===== src/rtl/trisc_control_sequencer_pkg.sv =====
// TRISC control sequencer shared definitions.
// Opcode bit positions, ALU function codes and sequencer states.
package trisc_ctrl_pkg;

  localparam int ID_W = 11;

  localparam int ID_LDA = 0;
  localparam int ID_STA = 1;
  localparam int ID_ADD = 2;
  localparam int ID_SUB = 3;
  localparam int ID_XOR = 4;
  localparam int ID_INC = 5;
  localparam int ID_CLR = 6;
  localparam int ID_JMP = 7;
  localparam int ID_JPZ = 8;
  localparam int ID_JPN = 9;
  localparam int ID_HLT = 10;

  typedef enum logic [2:0] {
    ALU_PASS = 3'd0,
    ALU_ADD  = 3'd1,
    ALU_SUB  = 3'd2,
    ALU_XOR  = 3'd3,
    ALU_INC  = 3'd4,
    ALU_CLR  = 3'd5
  } alu_e;

  typedef enum logic [2:0] {
    S_IDLE   = 3'd0,
    S_FETCH0 = 3'd1,
    S_FETCH1 = 3'd2,
    S_DECODE = 3'd3,
    S_EXEC   = 3'd4,
    S_HALT   = 3'd5
  } state_e;

endpackage


===== src/rtl/trisc_control_sequencer_onehot.sv =====
// Opcode vector classifier.
// Flags an all-zero vector and an exactly-one-bit-set vector.
module id_onehot_check
  import trisc_ctrl_pkg::*;
(
  input  logic [ID_W-1:0] id,
  output logic            is_zero,
  output logic            is_onehot
);

  logic [ID_W-1:0] id_m1;

  // clearing the lowest set bit leaves zero only for a single-bit vector
  always_comb begin
    id_m1     = id - ID_W'(1);
    is_zero   = ~|id;
    is_onehot = (|id) & ~|(id & id_m1);
  end

endmodule


===== src/rtl/trisc_control_sequencer.sv =====
// TRISC fetch/decode/execute sequencer.
// Registered state, combinational datapath strobes, retire counter.
module trisc_control_sequencer
  import trisc_ctrl_pkg::*;
#(
  parameter int CNT_W = 8
) (
  input  logic             CLK,
  input  logic             RST,
  input  logic             RUN,
  input  logic [10:0]      ID,
  input  logic             Z,
  input  logic             N,
  output logic             PC_INC,
  output logic             PC_LD,
  output logic             MAR_LD,
  output logic             MAR_SRC,
  output logic             IR_LD,
  output logic             MEM_RD,
  output logic             MEM_WR,
  output logic             ACC_LD,
  output logic [2:0]       ALU_SEL,
  output logic             HALTED,
  output logic             ILLEGAL,
  output logic [2:0]       STATE,
  output logic [CNT_W-1:0] INSTR_CNT
);

  state_e           state_q, state_d;
  logic [CNT_W-1:0] cnt_q, cnt_d;
  logic             id_zero;
  logic             id_onehot;
  logic             mem_op;

  id_onehot_check u_chk (
    .id        (ID),
    .is_zero   (id_zero),
    .is_onehot (id_onehot)
  );

  assign mem_op    = id_onehot & (|ID[ID_XOR:ID_LDA]);
  assign STATE     = state_q;
  assign INSTR_CNT = cnt_q;

  // state and retire counter registers
  always_ff @(posedge CLK) begin
    if (RST) begin
      state_q <= S_IDLE;
      cnt_q   <= '0;
    end else begin
      state_q <= state_d;
      cnt_q   <= cnt_d;
    end
  end

  // next state, strobe decode and retire count
  always_comb begin
    state_d = state_q;
    cnt_d   = cnt_q;
    PC_INC  = 1'b0;
    PC_LD   = 1'b0;
    MAR_LD  = 1'b0;
    MAR_SRC = 1'b0;
    IR_LD   = 1'b0;
    MEM_RD  = 1'b0;
    MEM_WR  = 1'b0;
    ACC_LD  = 1'b0;
    ALU_SEL = ALU_PASS;
    HALTED  = 1'b0;
    ILLEGAL = 1'b0;
    unique case (state_q)
      S_IDLE: begin
        if (RUN) state_d = S_FETCH0;
      end
      S_FETCH0: begin
        MAR_LD  = 1'b1;
        state_d = S_FETCH1;
      end
      S_FETCH1: begin
        MEM_RD  = 1'b1;
        IR_LD   = 1'b1;
        PC_INC  = 1'b1;
        state_d = S_DECODE;
      end
      S_DECODE: begin
        MAR_LD  = mem_op;
        MAR_SRC = mem_op;
        state_d = S_EXEC;
      end
      S_EXEC: begin
        cnt_d   = cnt_q + CNT_W'(1);
        ILLEGAL = ~id_zero & ~id_onehot;
        if (id_onehot) begin
          unique case (1'b1)
            ID[ID_LDA]: begin
              MEM_RD  = 1'b1;
              ACC_LD  = 1'b1;
              ALU_SEL = ALU_PASS;
            end
            ID[ID_STA]: MEM_WR = 1'b1;
            ID[ID_ADD]: begin
              MEM_RD  = 1'b1;
              ACC_LD  = 1'b1;
              ALU_SEL = ALU_ADD;
            end
            ID[ID_SUB]: begin
              MEM_RD  = 1'b1;
              ACC_LD  = 1'b1;
              ALU_SEL = ALU_SUB;
            end
            ID[ID_XOR]: begin
              MEM_RD  = 1'b1;
              ACC_LD  = 1'b1;
              ALU_SEL = ALU_XOR;
            end
            ID[ID_INC]: begin
              ACC_LD  = 1'b1;
              ALU_SEL = ALU_INC;
            end
            ID[ID_CLR]: begin
              ACC_LD  = 1'b1;
              ALU_SEL = ALU_CLR;
            end
            ID[ID_JMP]: PC_LD = 1'b1;
            ID[ID_JPZ]: PC_LD = Z;
            ID[ID_JPN]: PC_LD = N;
            default: ;
          endcase
        end
        if (id_onehot && ID[ID_HLT]) begin
          state_d = S_HALT;
        end else if (RUN) begin
          state_d = S_FETCH0;
        end else begin
          state_d = S_IDLE;
        end
      end
      S_HALT: begin
        HALTED = 1'b1;
      end
      default: state_d = S_IDLE;
    endcase
  end

endmodule


===== config.mk =====
export PLATFORM = ihp-sg13g2
export DESIGN_NAME = trisc_control_sequencer
export DESIGN_NICKNAME = d
export VERILOG_FILES = /design/src/rtl/trisc_control_sequencer_pkg.sv /design/src/rtl/trisc_control_sequencer_onehot.sv /design/src/rtl/trisc_control_sequencer.sv
export SDC_FILE = /design/constraint.sdc
export NUM_CORES = 1
export LEC_CHECK = 0
export ABC_AREA = 1
export CELL_PAD_IN_SITES_DETAIL_PLACEMENT = 0
export CELL_PAD_IN_SITES_GLOBAL_PLACEMENT = 1
export CORE_MARGIN = 25
export CORE_UTILIZATION = 35
export DETAILED_ROUTE_END_ITERATION = 12
export DONT_BUFFER_PORTS = 1
export GPL_TIMING_DRIVEN = 0
export PLACE_DENSITY_LB_ADDON = 0.1
export SYNTH_ARGS = -nofsm -noshare
export SYNTH_HDL_FRONTEND = slang
export SYNTH_SLANG_ARGS = --single-unit

===== constraint.sdc =====
create_clock -name CLK -period 1.1 [get_ports CLK]
set_input_delay 0.055 -clock CLK [delete_from_list [all_inputs] [get_ports CLK]]
set_output_delay 0.055 -clock CLK [all_outputs]
set_load 0.02 [all_outputs]

==> impl_results.md <==
- CP most frequent cell: nor2_2
- Yosys top cell area share: 38.6%
- Fin nets: 185
- CP startpoint kind: input pin
- Max-fanout violation count: 0
- RSZ-0062 raised after global routing: yes
- Largest net degree at the start of global routing: 9
- Clock slew at reported path FFs: 0.06 ns
- Synth warnings: 1
- Pwr per Cell Area: 592 nW/um2
- Synth-to-layout area growth: 37.2%
- Metal4 Wirelength: 34 um
- Metal4 Resource Use GR: 0%
- Max_cap viols: 0
- CP required: 1.04 ns
- Drt first-iter violations: 41
- Pre-CTS WS: -0.241 ns
- RePlAce Congestion: 0.506
- Share of post-route cells with drive strength above 1: 29.8%
- Grt Metal3 use: 5.70%
- Drt wl/cell: 22.0 um
- CP peak stage delay: 0.23 ns
- Sequential-to-total area share from yosys stat: 38.6%
- Worst-path fanout max: 3
- Skew final: 0.00149 ns
- TritonRoute pass-1 iters: 4
- Pleak: 0.119 uW
- #FFs+latches synth: 11
- Setup Viol. Count Final: 15
- Crit path time final: 1.24 ns
- Synthesized area per cell: 12.2 um2
- Slowest CP cell: o21ai_1
- Core area: 3770 um2
- Die height: 113 um
- Die Area: 12,800 um2
- I/O pin count: 40
- Vias in the first global route: 852
- Worst-Skew Late Latency: 0.16 ns
- Cells after Synth: 114
- Failing checks: setup timing
- Critical path class: in2out
- Min-Delay Path Class: in2reg
- Routed wl Metal3: 1.48 mm
- CP Cell Sequence: nor2_2 > buf_1 > nand2_2 > nor2_2 > nand3_1 > nand2_1 > nand2_1 > nor2_2 > nand3_1 > nor2_2 > nand2_2 > o21ai_1
- Tapcells: 0
- Via count: 827
- Worst relative slew slack: 89.9%
- Routed WL: 3.69 mm
- Max Buffers Root-to-Sink: 2
- Clock sink total: 11
- CP arrival: 1.18 ns
- Remaining DRCs: 0
- Grt peak-use layer: Metal2
- Max VDD drop: 4.38 mV
- GRT overflow: 0
- Highest Clock Rate: 807 MHz
- Most common library cells after synthesis: nand2_1, nor2_1, inv_1
- Most frequent cell after synthesis: nand2_1
- Routed Antenna Nets: 0
- Port Buffers: 0
- First-pass GRT wire length: 5.46 mm
- FP Rows: 16
- Cts bufs inserted: 3
- Post-synth top area cell: dfrbpq_1
- Period utilization: 113%
- Design area: 1910 um2
- Synth Flop Type: dfrbpq_1
- Die width: 113 um
- Initial antenna violation count: 0
- GR Util Metal2: 10.8%
- Root buffer cell: buf_2
- Setup crit end kind: output pin
- Final Max Tran Viols: 0
- Vias/cell: 4.92
- H-Tree Depth: 1
- Main area contributors after synthesis: dfrbpq_1, nand2_1, nor2_1
- Tightest Pin Transition: 0.252 ns
- Hold Vio Cnt, Final: 0
- Initial Util: 37.0%
- Diode count: 0
- Tot GR Track Use: 3.98%
- Status: complete, but fails checks
- WL Metal2: 2.18 mm
- Netlist cell types: 21
- Worst Setup Slack, final: -0.140 ns
- Post-DP Area: 1490 um2
- Mapped Area: 1400 um2
- Detailed Place HPWL: 2.79 mm
- CTS tree: built
## routing by layer
| layer | vias to the layer above | share of wire (%) |
|---|---|---|
| Metal1 | 468 | - |
| Metal2 | 351 | 59 |
| Metal5 | - | 0 |
| Metal4 | 0 | 0.92 |
| Metal3 | 8 | 40 |
## per-stage QoR
stage                     setup TNS, ns  cells  utilization (%)  hold WS, ns  total power, uW
final                             -1.43    168             50.7       0.0426             1130
after global placement            -1.24    124             39.2        0.116              900
after detailed placement          -1.56    125             39.4        0.117              903
after CTS                        -0.829    168             49.3       0.0320             1140
after floorplan                 -0.0914    124                -        0.114              848
after global routing              -3.33    168             50.7       0.0526             1210
## logic make-up after synthesis
family	synth area share, %
AO/OA/AOI/OAI	7.02
AND/OR/NAND/NOR	46.4
buffers and inverters	7.41
other	0.520
flip-flops	38.6
## path summary, 6_finish.rpt
check	start	slack [ns]	cells past startpoint	endpoint
setup / recovery	ID[0]	-0.14	12	ACC_LD
hold / removal	RST	0.04	2	STATE[1]
setup reg to reg	STATE[1]	-0.12	13	INSTR_CNT[7]
hold reg to reg	INSTR_CNT[2]	0.40	2	INSTR_CNT[2]
## flip-flops by register name (all words and copies together) (netlist names)
name       count
STATE          3
INSTR_CNT      8
## power breakdown
group | internal (uW) | switching (uW) | total (uW)
clock network | 57.2 | 82.6 | 140
registers | 600 | 62.4 | 662
logic | 132 | 200 | 332
## worst max-delay path: cells and delay by family
| kind | cells | cell delay, ns |
|---|---|---|
| and+or+nand+nor | 10 | 0.79 |
| buffers and inverters | 1 | 0.09 |
| AOI/OAI and AO/OA | 1 | 0.23 |
## timing repair
item,in CTS,in global routing
gates resized for setup,12,12
setup endpoints to repair,14,19
setup buffers,39,14
endpoints found under the hold margin,1,0
hold buffers,1,0
pin swaps,14,21
## area by class of cell
cell class,instances,area [um2]
plain buffers,2,14.5
fillers,254,1860
clock inverters,1,5.44
inverters,16,96.2
clock buffers,3,27.2
multi-input cells,84,824
tie cells,11,79.8
flip-flops and latches,11,544
repair buffers,40,323
## placed cells by master, fill, tap and decap left out, drive strengths merged
| cell | synthesis | routed |
|---|---|---|
| buf | 2 | 44 |
| nor2 | 23 | 23 |
| nand2 | 21 | 21 |
| inv | 16 | 17 |
| nor3 | 12 | 12 |
| tiehi | 1 | 11 |
| dfrbpq | 11 | 11 |
| nand3 | 8 | 8 |
| nor2b | 6 | 6 |
| o21ai | 5 | 5 |
| a21oi | 3 | 3 |
| and2 | 2 | 2 |
| nand2b | 1 | 1 |
| a221oi | 1 | 1 |
| nand4 | 1 | 1 |
| a22oi | 1 | 1 |
| dlygate4sd3 | 0 | 1 |
(Power assumes the default switching activity.)
